===== src/rtl/mult_div_unit.sv =====
// rtl/mult_div_unit.sv - iterative signed 32x32 multiply / 32/32 divide unit with HI/LO result registers
module mult_div_unit #(
    parameter int WIDTH = 32
) (
    input  logic             clock,
    input  logic             res,
    input  logic             start,
    input  logic             opSel,
    input  logic [WIDTH-1:0] A,
    input  logic [WIDTH-1:0] B,
    output logic             busy,
    output logic             done,
    output logic             divZero,
    output logic [WIDTH-1:0] hi,
    output logic [WIDTH-1:0] lo
);

    localparam logic [2:0] S_IDLE = 3'd0;
    localparam logic [2:0] S_MULT = 3'd1;
    localparam logic [2:0] S_DIV  = 3'd2;
    localparam logic [2:0] S_FIX  = 3'd3;
    localparam logic [2:0] S_DONE = 3'd4;

    logic [2:0]         state_q, state_d;
    logic [5:0]         cnt_q, cnt_d;
    logic [2*WIDTH-1:0] acc_q, acc_d;
    logic [WIDTH-1:0]   opnd_q, opnd_d;
    logic               op_div_q, op_div_d;
    logic               neg_res_q, neg_res_d;
    logic               sign_a_q, sign_a_d;
    logic               b_zero_q, b_zero_d;
    logic               div_zero_q, div_zero_d;
    logic [WIDTH-1:0]   hi_q, hi_d;
    logic [WIDTH-1:0]   lo_q, lo_d;

    logic [WIDTH-1:0]   abs_a, abs_b;
    logic [WIDTH:0]     mult_sum;
    logic [WIDTH:0]     div_shift;
    logic [WIDTH-1:0]   div_rem;
    logic               div_ge;
    logic [2*WIDTH-1:0] prod_fix;
    logic [WIDTH-1:0]   quot_fix, rem_fix;

    always_comb begin
        abs_a     = A[WIDTH-1] ? ('0 - A) : A;
        abs_b     = B[WIDTH-1] ? ('0 - B) : B;
        // acc holds {partial product, remaining multiplier} for MULT and {remainder, dividend/quotient} for DIV
        mult_sum  = {1'b0, acc_q[2*WIDTH-1:WIDTH]} + (acc_q[0] ? {1'b0, opnd_q} : '0);
        div_shift = acc_q[2*WIDTH-1:WIDTH-1];
        div_ge    = div_shift >= {1'b0, opnd_q};
        div_rem   = div_shift[WIDTH-1:0] - opnd_q;
        prod_fix  = neg_res_q ? ('0 - acc_q) : acc_q;
        quot_fix  = neg_res_q ? ('0 - acc_q[WIDTH-1:0]) : acc_q[WIDTH-1:0];
        rem_fix   = sign_a_q ? ('0 - acc_q[2*WIDTH-1:WIDTH]) : acc_q[2*WIDTH-1:WIDTH];

        state_d    = state_q;
        cnt_d      = cnt_q;
        acc_d      = acc_q;
        opnd_d     = opnd_q;
        op_div_d   = op_div_q;
        neg_res_d  = neg_res_q;
        sign_a_d   = sign_a_q;
        b_zero_d   = b_zero_q;
        div_zero_d = div_zero_q;
        hi_d       = hi_q;
        lo_d       = lo_q;

        case (state_q)
            S_IDLE: begin
                if (start) begin
                    state_d    = opSel ? S_DIV : S_MULT;
                    cnt_d      = '0;
                    acc_d      = {{WIDTH{1'b0}}, (opSel ? abs_a : abs_b)};
                    opnd_d     = opSel ? abs_b : abs_a;
                    op_div_d   = opSel;
                    neg_res_d  = A[WIDTH-1] ^ B[WIDTH-1];
                    sign_a_d   = A[WIDTH-1];
                    b_zero_d   = (B == '0);
                    div_zero_d = 1'b0;
                end
            end
            S_MULT: begin
                acc_d = {mult_sum, acc_q[WIDTH-1:1]};
                cnt_d = cnt_q + 6'd1;
                if (cnt_q == 6'd31) begin
                    cnt_d   = '0;
                    state_d = S_FIX;
                end
            end
            S_DIV: begin
                if (b_zero_q) begin
                    state_d    = S_DONE;
                    div_zero_d = 1'b1;
                end else begin
                    acc_d = div_ge ? {div_rem, acc_q[WIDTH-2:0], 1'b1}
                                   : {div_shift[WIDTH-1:0], acc_q[WIDTH-2:0], 1'b0};
                    cnt_d = cnt_q + 6'd1;
                    if (cnt_q == 6'd31) begin
                        cnt_d   = '0;
                        state_d = S_FIX;
                    end
                end
            end
            S_FIX: begin
                hi_d    = op_div_q ? rem_fix  : prod_fix[2*WIDTH-1:WIDTH];
                lo_d    = op_div_q ? quot_fix : prod_fix[WIDTH-1:0];
                state_d = S_DONE;
            end
            S_DONE: begin
                div_zero_d = 1'b0;
                state_d    = S_IDLE;
            end
            default: state_d = S_IDLE;
        endcase
    end

    always_ff @(posedge clock or negedge res) begin
        if (!res) begin
            state_q    <= S_IDLE;
            cnt_q      <= '0;
            acc_q      <= '0;
            opnd_q     <= '0;
            op_div_q   <= 1'b0;
            neg_res_q  <= 1'b0;
            sign_a_q   <= 1'b0;
            b_zero_q   <= 1'b0;
            div_zero_q <= 1'b0;
            hi_q       <= '0;
            lo_q       <= '0;
        end else begin
            state_q    <= state_d;
            cnt_q      <= cnt_d;
            acc_q      <= acc_d;
            opnd_q     <= opnd_d;
            op_div_q   <= op_div_d;
            neg_res_q  <= neg_res_d;
            sign_a_q   <= sign_a_d;
            b_zero_q   <= b_zero_d;
            div_zero_q <= div_zero_d;
            hi_q       <= hi_d;
            lo_q       <= lo_d;
        end
    end

    assign busy    = (state_q == S_MULT) || (state_q == S_DIV) || (state_q == S_FIX);
    assign done    = (state_q == S_DONE);
    assign divZero = done && div_zero_q;
    assign hi      = hi_q;
    assign lo      = lo_q;

endmodule


===== config.mk =====
export PLATFORM = asap7
export DESIGN_NAME = mult_div_unit
export DESIGN_NICKNAME = d
export VERILOG_FILES = /design/src/rtl/mult_div_unit.sv
export SDC_FILE = /design/constraint.sdc
export NUM_CORES = 1
export LEC_CHECK = 0
export BUFFER_PORTS_ARGS = -buffer_cell BUFx3_ASAP7_75t_R
export CORE_MARGIN = 3
export CORE_UTILIZATION = 59
export CORNER = TC
export DETAILED_ROUTE_END_ITERATION = 10
export PLACE_DENSITY = 0.8
export SLEW_MARGIN = 10
export SYNTH_ARGS = -nofsm -noshare
export SYNTH_HDL_FRONTEND = slang
export SYNTH_SLANG_ARGS = --single-unit

===== constraint.sdc =====
# times in ps, capacitances in fF
create_clock -name clock -period 1539 [get_ports clock]
set_input_delay 76.95 -clock clock [delete_from_list [all_inputs] [get_ports clock]]
set_output_delay 76.95 -clock clock [all_outputs]
set_load 2 [all_outputs]

===== asap7_excerpts/config.mk =====
# From asap7/config.mk (excerpt)
# A value set with ?= is a default, which the design's own settings replace.
export DONT_USE_CELLS          = *x1p*_ASAP7* *xp*_ASAP7*
export DONT_USE_CELLS          += SDF* ICG*
export IO_PLACER_H             ?= M4
export IO_PLACER_V             ?= M5
export MIN_ROUTING_LAYER       ?= M2
export MIN_CLK_ROUTING_LAYER   ?= M4
export MAX_ROUTING_LAYER       ?= M7

===== asap7_excerpts/tech.lef =====
# From asap7/lef/asap7_tech_1x_201209.lef (excerpt)
LAYER M1
  TYPE ROUTING ;
  DIRECTION VERTICAL ;
  PITCH 0.036 ;
  WIDTH 0.018 ;
END M1
LAYER M2
  TYPE ROUTING ;
  DIRECTION HORIZONTAL ;
  WIDTH 0.018 ;
  PITCH 0.045 0.036 ;
END M2
LAYER M3
  TYPE ROUTING ;
  DIRECTION VERTICAL ;
  PITCH 0.036 ;
  WIDTH 0.018 ;
END M3
LAYER M4
  TYPE ROUTING ;
  DIRECTION HORIZONTAL ;
  PITCH 0.048 ;
  WIDTH 0.024 ;
END M4
LAYER M5
  TYPE ROUTING ;
  DIRECTION VERTICAL ;
  PITCH 0.048 ;
  WIDTH 0.024 ;
END M5
LAYER M6
  TYPE ROUTING ;
  DIRECTION HORIZONTAL ;
  PITCH 0.064 ;
  WIDTH 0.032 ;
END M6
LAYER M7
  TYPE ROUTING ;
  DIRECTION VERTICAL ;
  PITCH 0.064 ;
  WIDTH 0.032 ;
  TYPE ROUTING ;
  DIRECTION VERTICAL ;
END M7
# From asap7/lef/asap7sc7p5t_28_R_1x_220121a.lef (excerpt)
SITE asap7sc7p5t
  CLASS CORE ;
  SIZE 0.054 BY 0.270 ;
END asap7sc7p5t

===== asap7_excerpts/setRC.tcl =====
# From asap7/setRC.tcl (excerpt)
# kohm/um and fF/um, for estimates until the routed wires are extracted.
set_layer_rc -layer M2 -resistance 4.62311E-02 -capacitance 1.84542E-01
set_layer_rc -layer M3 -resistance 3.63251E-02 -capacitance 1.53955E-01
set_layer_rc -layer M4 -resistance 2.03083E-02 -capacitance 1.89434E-01
set_layer_rc -layer M5 -resistance 1.93005E-02 -capacitance 1.71593E-01
set_layer_rc -layer M6 -resistance 1.18619E-02 -capacitance 1.76146E-01
set_layer_rc -layer M7 -resistance 1.25311E-02 -capacitance 1.47030E-01
set_wire_rc -signal -resistance 3.23151E-02 -capacitance 1.73323E-01
set_wire_rc -clock -resistance 5.13971E-02 -capacitance 1.44549E-01

===== asap7_excerpts/cells.lib =====
/* Parts of the Liberty data used for synthesis and timing (excerpt, values as in the source).
   Cells: for some kinds of gate, the type with the most total area after synthesis (run 1). It also
   covers part of the worst setup path after synthesis (run 1). Some of that path's arcs have their
   delay table, in full. Units and nominal conditions, the same in each file, are given once.
   Everything else is left out. */
/* asap7/lib/NLDM/asap7sc7p5t_AO_RVT_TT_nldm_211120.lib.gz */
library (asap7sc7p5t_AO_RVT_TT_nldm_211120) {
  delay_model : table_lookup;
  capacitive_load_unit (1,ff);
  leakage_power_unit : "1pW";
  time_unit : "1ps";
  voltage_unit : "1V";
  input_threshold_pct_fall : 50;
  input_threshold_pct_rise : 50;
  nom_temperature : 25;
  nom_voltage : 0.7;
  output_threshold_pct_fall : 50;
  output_threshold_pct_rise : 50;
  slew_lower_threshold_pct_fall : 10;
  slew_lower_threshold_pct_rise : 10;
  slew_upper_threshold_pct_fall : 90;
  slew_upper_threshold_pct_rise : 90;
  operating_conditions (PVT_0P7V_25C) {
    process : 1;
    temperature : 25;
    voltage : 0.7;
  }
  cell (AO21x1_ASAP7_75t_R) {
    area : 0.08748;
    leakage_power () {
      value : 121.333;
    }
    pin (Y) {
      direction : output;
      function : "(A1 * A2) + (B)";
      max_capacitance : 46.08;
    }
    pin (A1) {
      direction : input;
      capacitance : 0.556025;
    }
    pin (A2) {
      direction : input;
      capacitance : 0.57002;
    }
    pin (B) {
      direction : input;
      capacitance : 0.570737;
    }
  }
}
/* asap7/lib/NLDM/asap7sc7p5t_SEQ_RVT_TT_nldm_220123.lib */
library (asap7sc7p5t_SEQ_RVT_TT_nldm_220123) {
  cell (DFFASRHQNx1_ASAP7_75t_R) {
    area : 0.37908;
    leakage_power () {
      value : 288.555;
    }
    pin (QN) {
      direction : output;
      function : "IQN";
      max_capacitance : 46.08;
    }
    pin (CLK) {
      direction : input;
      capacitance : 0.462899;
    }
    pin (D) {
      direction : input;
      capacitance : 0.561679;
    }
    pin (RESETN) {
      direction : input;
      capacitance : 0.73979;
    }
    pin (SETN) {
      direction : input;
      capacitance : 1.07945;
    }
    ff (IQN,IQNN) {
      clear : "!SETN";
      clocked_on : "CLK";
      next_state : "!D";
      preset : "!RESETN";
    }
  }
}
/* asap7/lib/NLDM/asap7sc7p5t_SIMPLE_RVT_TT_nldm_211120.lib.gz */
library (asap7sc7p5t_SIMPLE_RVT_TT_nldm_211120) {
  lu_table_template (delay_template_7x7_x1) {
    variable_1 : input_net_transition;
    variable_2 : total_output_net_capacitance;
  }
  cell (AND2x2_ASAP7_75t_R) {
    area : 0.08748;
    leakage_power () {
      value : 149.786;
    }
    pin (Y) {
      direction : output;
      function : "(A * B)";
      max_capacitance : 92.16;
    }
    pin (A) {
      direction : input;
      capacitance : 0.483326;
    }
    pin (B) {
      direction : input;
      capacitance : 0.526322;
    }
  }
  cell (AND5x1_ASAP7_75t_R) {
    area : 0.11664;
    pin (Y) {
      direction : output;
      function : "(A * B * C * D * E)";
      max_capacitance : 368.64;
      timing () {
        related_pin : "E";
        timing_sense : positive_unate;
        timing_type : combinational;
        cell_fall (delay_template_7x7_x1) {
          index_1 ("5, 10, 20, 40, 80, 160, 320");
          index_2 ("5.76, 11.52, 23.04, 46.08, 92.16, 184.32, 368.64");
          values ( \
            "39.6368, 58.5411, 96.0378, 170.785, 320.1, 618.52, 1215.3", \
            "41.3717, 60.2932, 97.7713, 172.522, 321.797, 620.262, 1217.04", \
            "45.1237, 64.0465, 101.53, 176.279, 325.598, 624.021, 1220.8", \
            "52.0948, 71.025, 108.492, 183.223, 332.564, 630.988, 1227.75", \
            "63.3427, 82.2868, 119.781, 194.52, 343.865, 642.258, 1239.06", \
            "79.0176, 98.0081, 135.613, 210.321, 359.614, 658.077, 1254.83", \
            "100.798, 119.846, 157.386, 232.181, 381.497, 679.969, 1276.72" \
          );
        }
      }
    }
    pin (A) {
      direction : input;
      capacitance : 0.515454;
    }
    pin (B) {
      direction : input;
      capacitance : 0.467662;
    }
    pin (C) {
      direction : input;
      capacitance : 0.466734;
    }
    pin (D) {
      direction : input;
      capacitance : 0.468173;
    }
    pin (E) {
      direction : input;
      capacitance : 0.505024;
    }
  }
  cell (OR3x1_ASAP7_75t_R) {
    area : 0.08748;
    pin (Y) {
      direction : output;
      function : "(A) + (B) + (C)";
      max_capacitance : 46.08;
      timing () {
        related_pin : "C";
        timing_sense : positive_unate;
        timing_type : combinational;
        cell_fall (delay_template_7x7_x1) {
          index_1 ("5, 10, 20, 40, 80, 160, 320");
          index_2 ("0.72, 1.44, 2.88, 5.76, 11.52, 23.04, 46.08");
          values ( \
            "27.9606, 31.5357, 37.4773, 47.77, 66.8839, 104.335, 178.991", \
            "29.074, 32.6708, 38.621, 48.8835, 68.0187, 105.477, 180.134", \
            "31.1625, 34.7543, 40.6799, 50.9759, 70.111, 107.56, 182.219", \
            "34.8504, 38.4776, 44.4442, 54.7112, 73.8859, 111.315, 185.969", \
            "40.131, 43.9123, 50.0861, 60.5315, 79.814, 117.305, 191.944", \
            "47.9471, 51.9898, 58.5046, 69.3361, 88.8213, 126.511, 201.259", \
            "60.1479, 64.6324, 71.6151, 82.9485, 102.859, 140.383, 215.225" \
          );
        }
      }
    }
    pin (A) {
      direction : input;
      capacitance : 0.591509;
    }
    pin (B) {
      direction : input;
      capacitance : 0.553062;
    }
    pin (C) {
      direction : input;
      capacitance : 0.553348;
    }
  }
  cell (XNOR2x2_ASAP7_75t_R) {
    area : 0.16038;
    leakage_power () {
      value : 236.537;
    }
    pin (Y) {
      direction : output;
      function : "(A * B) + (!A * !B)";
      max_capacitance : 92.16;
    }
    pin (A) {
      direction : input;
      capacitance : 0.972655;
    }
    pin (B) {
      direction : input;
      capacitance : 0.940348;
    }
  }
}

* After elaboration in Yosys (flattened, before gate mapping) *
Index checks and enable logic that the tools add are counted.

word-level totals
  word-level logic and storage cells = 65
  flip-flop bits (word level) = 174
  output and inout port bits = 67

operators by class
  $add $sub $neg = 8
  reductions and logical operators = 10
  bitwise logic cells = 1
  multiplexer cells = 26
  equal/unequal tests = 8
  order comparisons = 1

operator list
  operator                                                                number
  32-bit 2-to-1 mux                                                       9
  64-bit 2-to-1 mux                                                       4
  64-bit one-hot mux with 3 select lines                                  1
  1-bit by 32-bit subtractor with 32-bit output (first input constant)    4
  1-bit by 64-bit subtractor with 64-bit output (first input constant)    1
  32-bit by 32-bit adder with 33-bit output                               1
  33-bit by 32-bit >= comparator with 1-bit output                        1
  32-bit zero test                                                        1
  32-bit subtractor                                                       1
  6-bit 2-to-1 mux                                                        3
  6-bit one-hot mux with 3 select lines                                   1
  3-bit one-hot mux with 4 select lines                                   1
  3-bit 2-to-1 mux                                                        3
  6-bit by 1-bit adder with 6-bit output (second input constant)          1
  3-bit by 2-bit equality test with 1-bit output (second input constant)  2
  6-bit by 5-bit equality test with 1-bit output (second input constant)  1
  2-bit != test (second input constant)                                   3
  3-bit AND reduction                                                     2
  3-bit nonzero test                                                      2
  3-bit by 1-bit equality test with 1-bit output (second input constant)  1
  3-bit equality test (second input constant)                             1
  3-bit zero test                                                         1
  1-bit one-hot mux with 3 select lines                                   1
  1-bit logical OR                                                        2
  5 further kinds                                                         6

* Longest topological paths before layout *
Gate-level depths: netlist (run 1).

  word-level depth = 5
  mapped depth = 17
  mapped depth without buffers = 13

* Least setup slack after synthesis (run 1) *
OpenSTA, ideal clock, no wires.

  kind = reg-to-reg
  from = register acc_q[0]
  to = register acc_q[59]
  arrival time = 601.7 ps
  slack = 915.6 ps
  library setup time = 21.7 ps
  buffers on the path = 5
  data required time = 1517.3 ps
  cell stages (with the launch flop) = 18
  period minus slack after synthesis = 623.4 ps
  cells stage by stage = DFFASRHQNx1 > BUFx3 > BUFx2 > BUFx2 > BUFx2 > BUFx2 > NOR2x1 > FAx1 > AO221x1 > OA221x2 > OAI21x1 > AO32x1 > AO32x1 > AO21x1 > AND5x1 > OR3x1 > XOR2x2 > AO221x1

between the ends
  cells in the longest elaborated chain, start to end = 3

ends and longest elaborated chain
  element                                    line  text
  start, declared                            26    logic [2*WIDTH-1:0] acc_q, acc_d;
  start signal, assigned                     121   acc_q <= '0;
  start signal, assigned                     133   acc_q <= acc_d;
  32-bit 2-to-1 mux                          48    mult_sum = {1'b0, acc_q[2*WIDTH-1:WIDTH]} + (acc_q[0] ? {1'b0, opnd_q} : '0);
  32-bit by 32-bit adder with 33-bit output  48
  64-bit one-hot mux with 3 select lines     68    case (state_q)

Every way passes these cells.
A chain may end at the register's enable or synchronous reset.

* Worst setup path after layout (run 1) *
Same ends and word-level chain as after synthesis.

* Use of the excerpt's cells after synthesis (run 1) *
cells by type
  library cell      number  total area (sq um)
  DFFASRHQNx1       174     65.960
  XNOR2x2           184     29.510
  AO21x1            248     21.695
  AND2x2            188     16.446
  OR3x1             68      5.949
  AND5x1            9       1.050
  other types (43)  1243    124.397
  all cells         2114    265.006

* Cell delays on the worst setup path before layout (run 1) *
OpenSTA, ideal clock, no wires.

start of the path
  kind = reg-to-reg
  launch clock arrival = 0.0 ps

arc by arc
  library cell  pins       transitions   slew at the input (ps)  load capacitance (fF)  cell delay (ps)  output arrival (ps)
  DFFASRHQNx1   CLK -> QN  rise -> rise  0.0                     0.63                   48.9             48.9
  BUFx3         A -> Y     rise -> rise  18.2                    7.40                   28.6             77.5
  BUFx2         A -> Y     rise -> rise  25.8                    8.62                   38.9             116.4
  BUFx2         A -> Y     rise -> rise  41.4                    9.28                   44.4             160.8
  BUFx2         A -> Y     rise -> rise  44.5                    9.17                   44.8             205.6
  BUFx2         A -> Y     rise -> rise  44.0                    7.37                   41.1             246.7
  NOR2x1        B -> Y     rise -> fall  36.4                    1.49                   18.9             265.7
  FAx1          CI -> CON  fall -> rise  19.7                    2.58                   37.9             303.6
  AO221x1       B1 -> Y    rise -> rise  64.5                    0.93                   39.1             342.7
  OA221x2       A2 -> Y    rise -> rise  16.1                    2.77                   27.6             370.3
  OAI21x1       B -> Y     rise -> fall  18.0                    1.00                   12.9             383.2
  AO32x1        A3 -> Y    fall -> fall  16.0                    1.47                   36.4             419.6
  AO32x1        A1 -> Y    fall -> fall  16.8                    2.54                   37.3             456.9
  AO21x1        A1 -> Y    fall -> fall  23.6                    1.46                   28.5             485.4
  AND5x1        E -> Y     fall -> fall  14.8                    0.55                   26.1             511.4
  OR3x1         C -> Y     fall -> fall  8.2                     1.51                   32.6             544.0
  XOR2x2        B -> Y     fall -> rise  17.3                    0.52                   34.4             578.4
  AO221x1       B1 -> Y    rise -> rise  8.8                     0.56                   23.3             601.7

end of the path
  arrival time = 601.7 ps
  data required time = 1517.3 ps
  slack = 915.6 ps

==> results of run 1 <==
[routing by layer]
metal | wire length [um] | global-route usage [%] | vias up | share of wire (%)
M5 | 255 | 2.79 | 8 | 3.6
M7 | 0 | 0.00757 | - | 0
M2 | 2300 | 24.7 | 11500 | 33
M3 | 3380 | 22.0 | 1865 | 48
M6 | 4 | 0.00817 | 2 | 0.057
M4 | 1120 | 4.35 | 190 | 16
M1 | - | - | 7538 | -
[final cells by class]
type                       count  area (um^2)  share of cell area (%)
sequential                   174         66.0                    23.2
tap                          154         4.49                    1.58
clock inverter                11         1.78                   0.627
tie                          174         7.61                    2.68
timing repair buffer         146         13.3                    4.67
clock buffer                  21         4.02                    1.42
multi-input combinational   1629          180                    63.5
inverter                     145         6.37                    2.25
[state kept, by name, summed over array words and instances (netlist names)]
name,cells
cnt_q,6
div_zero_q,1
lo,32
opnd_q,32
neg_res_q,1
state_q,3
acc_q,64
b_zero_q,1
sign_a_q,1
op_div_q,1
hi,32
[synthesized netlist by cell type, types with 55 or more instances]
master / number
AND3x1: 71
INVx1: 144
XOR2x2: 71
OR2x2: 55
OA211x2: 80
DFFASRHQNx1: 174
BUFx2: 144
NOR2x1: 94
XNOR2x2: 184
AND2x2: 188
AO21x1: 248
OA21x2: 126
OR3x1: 68
NAND2x1: 94
[how the worst min path moves through the flow]
stage / to / depth (start not counted) / slack, ps
global placement: cnt_q[2] / 1 / 60
finish: b_zero_q / 3 / 13
global route: b_zero_q / 3 / 8
floorplan: acc_q[0] / 0 / 56
CTS: hi[22] / 1 / 3
detailed placement: cnt_q[2] / 1 / 60
[stage by stage]
stage / worst slack, ps / total power, mW / hold slack [ps] / util (%)
final: 947 / 1.60 / 13.4 / 64.5
after global routing: 934 / 1.65 / 8.07 / 64.5
after CTS: 954 / 1.59 / 2.56 / 64.4
after detailed placement: 956 / 1.47 / 60.2 / 63.0
after global placement: 964 / 1.46 / 60.1 / 63.0
after floorplan: 916 / 1.33 / 55.8 / -
[worst max-delay path: cells and delay by family (launching register included)]
family,cells,cell delay [ps]
xor gates and xnor gates,1,25
and+or+nand+nor,3,121
buffers and inverters,1,85
adders and majority gates,1,38
AOI/OAI and AO/OA,7,233
DFF,1,66
[cells by family after synthesis]
group	synth area share (%)
AO/OA/AOI/OAI	28.3
other	0.0165
AND/OR/NAND/NOR	22.6
adder cells (fa/ha/maj)	1.54
XOR/XNOR	15.5
flip-flops	24.9
buffers and inverters	7.08
[power breakdown]
| part | leakage, nW | internal (mW) | switching [mW] |
|---|---|---|---|
| Clock | 7.44 | 0.0583 | 0.0572 |
| Combinational | 172 | 0.611 | 0.520 |
| Sequential | 30.1 | 0.224 | 0.129 |
| Total | 210 | 0.894 | 0.707 |
==> results.yml, run 1 <==
run_status:
  status: "finished, final reports clean"
critical_path:
  critPathRequiredTime_ps: 1608
  critical_path.endpoint_type: "flip-flop"
  r2r-start: "acc_q[0]"
  startpoint_type: "flip-flop"
  arrival_ps: 661
  slowest_stage: "INVx1"
  crit_end: "acc_q[59]"
  r2r_end: "acc_q[59]"
  critPathKind: "flip-flop to flip-flop"
  reg2reg_slack_ps: 947
  cp_cell_sequence: "INVx1, AND3x1, FAx1, AO221x1, OA221x2, OAI21x1, AO32x1, AO32x1, AO21x1, AND5x1, OR3x1, XOR2x2, AO221x1"
  slowest_delay_ps: 85
  r2r_cells: 13
  cp_max_fo: 21
  startpoint: "acc_q[0]"
clocking:
  insertion_delay_ps: 92
  cts_num_sinks: 174
  cts-resized-gates: 0
  clockRootBuffer: "BUFx4"
  hold_buffers: 0
  postCtsSetupRepairBufs: 0
  cts_tree: "built"
  clock_path_buffers: 2
  htreeDepth: 4
  clk_pin_slew_ps: 18
  cts_buffers: 17
grt:
  first_global_vias: 18100
  grt.overflow.total: 0
  grt_max_degree: 104
  track_usage_pct: 11.1
  grt_pass1_wl_um: 10400
floorplan:
  num_io_pins: 135
  start_util_pct: 60.2
  coreArea_um2: 440
  die_area_um2: 739
  die_h_um: 27.2
  rows: 77
  die_w_um: 27.2
hold_path:
  hp-start: "B[30]"
  hp-class: "primary input to flip-flop"
timing:
  rsz0062_at_grt: "false"
  fin_worst_skew_ps: 7.54
  slew_headroom_pct: 21.2
  worst_pin_slew_ps: 252
  max_freq_ghz: 1.69
  drv_slew: 0
  finalSetupTns_ps: 0
  hold_viol: 0
  fin_crit_sh_pct: 38.5
  setup_violations: 0
  min_period_ps: 592
power:
  ir_drop_uv: 2500
  leakagePower_nw: 210
  p_per_area_nw_per_um2: 5640
synthesis:
  postSynthCellCount: 2114
  synth_area_leader_cell: "DFFASRHQNx1"
  async_flop_share_pct: 100
  synthTopCellsByArea: "DFFASRHQNx1 (25%), XNOR2x2 (11%), AO21x1 (8.2%)"
  syn_area_um2: 265
  yosysSeqAreaShare_pct: 24.9
  synth_top_area_share_pct: 24.9
  synth_flop_cell: "DFFASRHQNx1"
  ys_ff_latch: 174
  ys_types: 49
  syn_area_per_cell_um2: 0.125
  yosys_warnings: 1
cells_and_area:
  final_common_cell: "AO21x1"
  antenna_cells: 0
  fillers: 2367
  final_cell_mix: "AO21x1 (248), AND2x2 (188), XNOR2x2 (184), DFFASRHQNx1 (174), TIEHIx1 (174)"
  drive_above_1_share_pct: 42.3
  finish.instance_area_um2: 284
  area_growth_pct: 7.07
  nets: 2357
  layout.cells.non_filler: 2454
drt:
  first_pass_iters: 4
  drc: 0
  dr.first_iter.drc_count: 624
  wl_per_cell_um: 2.87
  dr_total_vias: 21100
  via_per_inst: 8.61
  antenna_left: 0
  routed_wl_um: 7060
placement:
  gp_congestion: 0.638
  place_inst: 2420
  post_dp_cell_area_um2: 277
  port_buffers: 134
  hpwl_um: 5430
run:
  cap_violations: 0
(Power assumes the default switching activity.)
==> run 2, diff against run 1 <==
ABC_AREA = 1   (was not set)
CORE_UTILIZATION = 57   (was 59)
clock period = 500 ps   (was 1539 ps; I/O delays follow)
==> run 2 against run 1 <==
Register-to-register slack got worse by 900 ps. Clock power grew to 4.0 times the previous value. Clock-buffer cell count grew 1. Largest power group unchanged. Sequential power grew to 2.7 times the previous value. Total power grew to 3.7 times the previous value. First-iteration DRC count up 8.8%. Die area grew 13%.
==> results.yml, run 2 <==
grt:
  grt_max_degree: 69
  track_usage_pct: 11.6
  grt.overflow.total: 0
  grt_pass1_wl_um: 12200
  first_global_vias: 21600
critical_path:
  reg2reg_slack_ps: 47
  r2r_cells: 11
  arrival_ps: 514
  critPathKind: "flip-flop to flip-flop"
  critPathRequiredTime_ps: 561
  r2r_end: "acc_q[60]"
  critical_path.endpoint_type: "flip-flop"
  cp_max_fo: 17
  startpoint: "acc_q[39]"
  r2r-start: "acc_q[39]"
  startpoint_type: "flip-flop"
  crit_end: "acc_q[60]"
synthesis:
  synth.most_common_cell: "INVx1"
  async_flop_share_pct: 100
  synthTopCellsByCount: "INVx1 (406), NOR2x1 (334), NAND2x1 (280), AOI21x1 (234), AO21x1 (188)"
  ys_ff_latch: 174
  yosys_warnings: 1
  postSynthCellCount: 2630
  syn_area_um2: 301
  yosysSeqAreaShare_pct: 21.9
  synth_top_area_share_pct: 21.9
  synthTopCellsByArea: "DFFASRHQNx1 (22%), NOR2x1 (9.7%), AOI21x1 (9.1%)"
  synth_area_leader_cell: "DFFASRHQNx1"
  synth_flop_cell: "DFFASRHQNx1"
  syn_area_per_cell_um2: 0.114
  ys_types: 45
drt:
  via_per_inst: 7.68
  antenna_left: 0
  drc: 0
  dr.first_iter.drc_count: 679
  routed_wl_um: 8210
  dr_total_vias: 24100
  wl_per_cell_um: 2.61
  first_pass_iters: 4
cells_and_area:
  largest_register_ff_count: 64
  area_growth_pct: 11.0
  final_common_cell: "INVx1"
  fillers: 2664
  finish.instance_area_um2: 334
  nets: 3031
  drive_above_1_share_pct: 25.4
  largest_register: "acc_q"
  antenna_cells: 0
  final_util_pct: 64.3
  layout.cells.non_filler: 3142
  final_cell_mix: "INVx1 (406), NOR2x1 (334), NAND2x1 (280), AOI21x1 (234), BUFx3 (199)"
power:
  p_per_area_nw_per_um2: 17900
  ir_drop_uv: 6390
  total_power_mw: 5.98
  leakagePower_nw: 234
hold_path:
  hp-class: "primary input to flip-flop"
floorplan:
  die_h_um: 29.0
  die_w_um: 29.0
  coreArea_um2: 519
  die_area_um2: 839
  rows: 84
  start_util_pct: 57.9
  num_io_pins: 135
timing:
  rsz0062_at_grt: "false"
  layout_setup_ws_ps: 47.1
  finalSetupTns_ps: 0
  max_freq_ghz: 2.21
  hold_slack_ps: 4.56
  setup_violations: 0
  hold_viol: 0
  fin_crit_sh_pct: 90.6
  worst_pin_slew_ps: 206
  fin_worst_skew_ps: 8.93
  drv_slew: 0
  slew_headroom_pct: 35.7
  min_period_ps: 453
placement:
  gp_congestion: 0.690
  pre_cts_slack_ps: 63.4
  post_dp_cell_area_um2: 321
  port_buffers: 134
  hpwl_um: 6820
  place_inst: 3050
clocking:
  postCtsSetupRepairBufs: 0
  cts_num_sinks: 174
  clock_path_buffers: 2
  insertion_delay_ps: 86
  cts_buffers: 17
  clockRootBuffer: "BUFx8"
  cts_tree: "built"
  hold_buffers: 60
  htreeDepth: 4
  clk_pin_slew_ps: 15
run_status:
  status: "finished, final reports clean"
run:
  cap_violations: 0
run 2: changes by cell type in the layout (fill, tap and decap cells not counted), sizes merged, moves of 37 or more:
cell	before	now
AO21	250	188
OA211	80	0
AOI21	47	234
OR2	55	9
NAND2	94	286
OA21	126	89
XOR2	71	161
XNOR2	185	36
NOR2	94	339
AND2	189	135
BUF	167	289
OAI21	31	169
INV	153	419
run 2: power by group:
group          switching (mW)  internal, mW  total (mW)
Clock                   0.195         0.274       0.469
Sequential              0.267         0.706       0.973
Combinational            2.63          1.91        4.54
Total                    3.09          2.89        5.98
run 2: cell type report:
class / instances / area, um^2 / area share, %
clock buffer: 22 / 6.21 / 1.86
sequential: 174 / 66.0 / 19.8
tie: 174 / 7.61 / 2.28
timing repair buffer: 267 / 23.1 / 6.92
tap: 168 / 4.90 / 1.47
inverter: 413 / 18.2 / 5.47
multi-input combinational: 1914 / 206 / 61.7
clock inverter: 10 / 1.94 / 0.581
run 2: routing by layer:
layer / routed length (um) / part of all wire, % / track usage [%]
M2: 2490 / 30 / 24.8
M3: 3970 / 48 / 23.5
M4: 1340 / 16 / 4.75
M5: 370 / 4.5 / 3.39
M6: 27 / 0.33 / 0
M7: 0 / 0 / 0
run 2: kinds of logic after synthesis:
| family | share of synthesized area (%) |
|---|---|
| AO/OA/AOI/OAI | 28.8 |
| XOR/XNOR | 10.6 |
| adder cells (fa/ha/maj) | 0.223 |
| buffers and inverters | 9.63 |
| flip-flops | 21.9 |
| other | 0.0145 |
| AND/OR/NAND/NOR | 28.9 |
run 2: worst max-delay path, stage by stage, from the launching register on:
cell and delay, ps:
DFFASRHQNx1 93, INVx1 45, NAND2x1 33, AOI21x1 22, AOI21x1 32, AOI21x1 23
OAI21x1 38, NAND2x2 39, BUFx6f 38, NAND3x1 27, AOI21x1 13, AOI21x1 14
run 2: how the worst min path moves through the flow:
stage          slack (ps)    endpoint  start  cells past startpoint
2_1_floorplan           4    acc_q[0]    res                      0
3_5_place_dp           46       lo[6]    res                      1
4_1_cts               0.2   acc_q[12]  A[12]                      4
5_1_grt               0.2  opnd_q[11]  A[11]                      3
3_3_place_gp           48       lo[7]    res                      1
6_report                5  opnd_q[11]  A[11]                      3
==> run 3, diff against run 2 <==
PLACE_DENSITY = 0.84   (was 0.8)
==> run 3 against run 2 <==
Critical path depth up 1. Non-clock buffer count up 1. First-iteration DRC count down 22%. Final area about the same. Routed wire length down 3.0%. Clock power down 3%. Die area unchanged. Critical path type unchanged. Register-to-register slack worse by 12 ps. Clock skew down 0.76 ps. Fmax down 2.6%.
==> results.yml, run 3 (synthesis results as in run 2) <==
timing:
  hold_viol: 0
  min_period_ps: 465
  setup_violations: 0
  fin_crit_sh_pct: 92.9
  drv_slew: 0
  slew_headroom_pct: 30.0
  max_freq_ghz: 2.15
  finalSetupTns_ps: 0
  worst_pin_slew_ps: 224
  fin_worst_skew_ps: 8.16
  layout_setup_ws_ps: 35.3
  rsz0062_at_grt: "false"
power:
  leakagePower_nw: 234
  total_power_mw: 5.95
  ir_drop_uv: 7870
  p_per_area_nw_per_um2: 17800
drt:
  routed_wl_um: 7960
  first_pass_iters: 6
  dr.first_iter.drc_count: 531
  antenna_left: 0
  via_per_inst: 7.67
  dr_total_vias: 24100
  drc: 0
  wl_per_cell_um: 2.53
cells_and_area:
  largest_register_ff_count: 64
  nets: 3032
  finish.instance_area_um2: 333
  drive_above_1_share_pct: 25.4
  fillers: 2647
  final_cell_mix: "INVx1 (406), NOR2x1 (334), NAND2x1 (280), AOI21x1 (234), BUFx3 (195)"
  largest_register: "acc_q"
  final_common_cell: "INVx1"
  area_growth_pct: 10.9
  antenna_cells: 0
clocking:
  insertion_delay_ps: 86
  postCtsSetupRepairBufs: 0
  clk_pin_slew_ps: 14
  cts_buffers: 17
  hold_buffers: 64
  clock_path_buffers: 2
  cts_tree: "built"
  cts_num_sinks: 174
  htreeDepth: 4
  clockRootBuffer: "BUFx8"
critical_path:
  critPathRequiredTime_ps: 560
  cpMostUsedCell: "AOI21x1"
  cp_max_fo: 10
  cp_cell_sequence: "XOR2x2, NOR2x1, NAND2x1, NOR2x1, NAND2x1, OAI21x1, AOI21x1, NAND2x2, BUFx3, AOI21x1, OAI21x1, AOI21x1"
  r2r-start: "opnd_q[5]"
  startpoint_type: "flip-flop"
  slowest_delay_ps: 92
  r2r_end: "acc_q[47]"
  slowest_stage: "DFFASRHQNx1"
  arrival_ps: 525
  r2r_cells: 12
  reg2reg_slack_ps: 35
  critPathKind: "flip-flop to flip-flop"
  critical_path.endpoint_type: "flip-flop"
floorplan:
  die_w_um: 29.0
  coreArea_um2: 519
  num_io_pins: 135
  rows: 84
  die_h_um: 29.0
  die_area_um2: 839
  start_util_pct: 57.9
placement:
  post_dp_cell_area_um2: 321
  pre_cts_slack_ps: 49.2
  gp_congestion: 0.658
  port_buffers: 134
  hpwl_um: 6620
grt:
  grt_pass1_wl_um: 12000
  first_global_vias: 21800
  track_usage_pct: 11.3
  grt.overflow.total: 0
  grt_max_degree: 104
hold_path:
  holdPathEnd: "opnd_q[25]"
  hp-class: "primary input to flip-flop"
  hold_depth: 5
  hp-start: "B[25]"
run:
  cap_violations: 0
run_status:
  status: "finished, final reports clean"
## run 3: changes by cell type in the layout (fill, tap and decap cells not counted), moves of 2 or more
cell          delta
BUFx2            +6
BUFx3            -4
BUFx8            -3
BUFx10           +2
CKINVDCx5p33     -2
INVx4            +2
## run 3: worst max path at each step
stage,start,end,slack [ps],cells after the start
CTS,opnd_q[5],acc_q[47],45,12
detailed placement,acc_q[0],acc_q[61],49,12
global placement,acc_q[0],acc_q[62],56,14
global route,acc_q[0],acc_q[62],23,14
finish,opnd_q[5],acc_q[47],35,12
floorplan,acc_q[0],acc_q[47],83,16
## run 3: routing by layer
metal	global-route usage, %	wire [um]	vias to the layer above
M1	-	-	8954
M2	23.8	2400	12900
M3	23.0	3870	1966
M4	5.33	1380	240
M5	2.79	292	8
M6	0	18	0
M7	0	0	-
## run 3: where the power goes
part	leakage, nW	internal, mW	switching (mW)
combinational	193	1.92	2.60
clock	10.6	0.260	0.196
sequential	30.4	0.706	0.271
## run 3: cell type report
cell class / instances / area (um^2) / share of cell area, %
Multi-Input combinational cell: 1914 / 206 / 61.7
Sequential cell: 174 / 66.0 / 19.8
Timing Repair Buffer: 268 / 23.3 / 6.98
Inverter: 413 / 18.2 / 5.47
Tie cell: 174 / 7.61 / 2.28
Clock buffer: 21 / 5.83 / 1.75
Tap cell: 168 / 4.90 / 1.47
Clock inverter: 11 / 1.79 / 0.538
## run 3: stage by stage
stage	util (%)	hold slack [ps]	instances
2_1_floorplan	-	3.84	2803
3_3_place_gp	61.8	45.6	3047
3_5_place_dp	61.8	46.1	3047
4_1_cts	64.2	0.0617	3143
5_1_grt	64.2	2.42	3143
6_report	64.2	5.34	3143
## run 3: critical path: cells and delay by family, from the launching register on
kind / cells / cell delay, ps
xor gates and xnor gates: 1 / 56
buffers and inverters: 1 / 44
and+or+nand+nor: 5 / 134
AOI/OAI and AO/OA: 5 / 104
DFF: 1 / 92
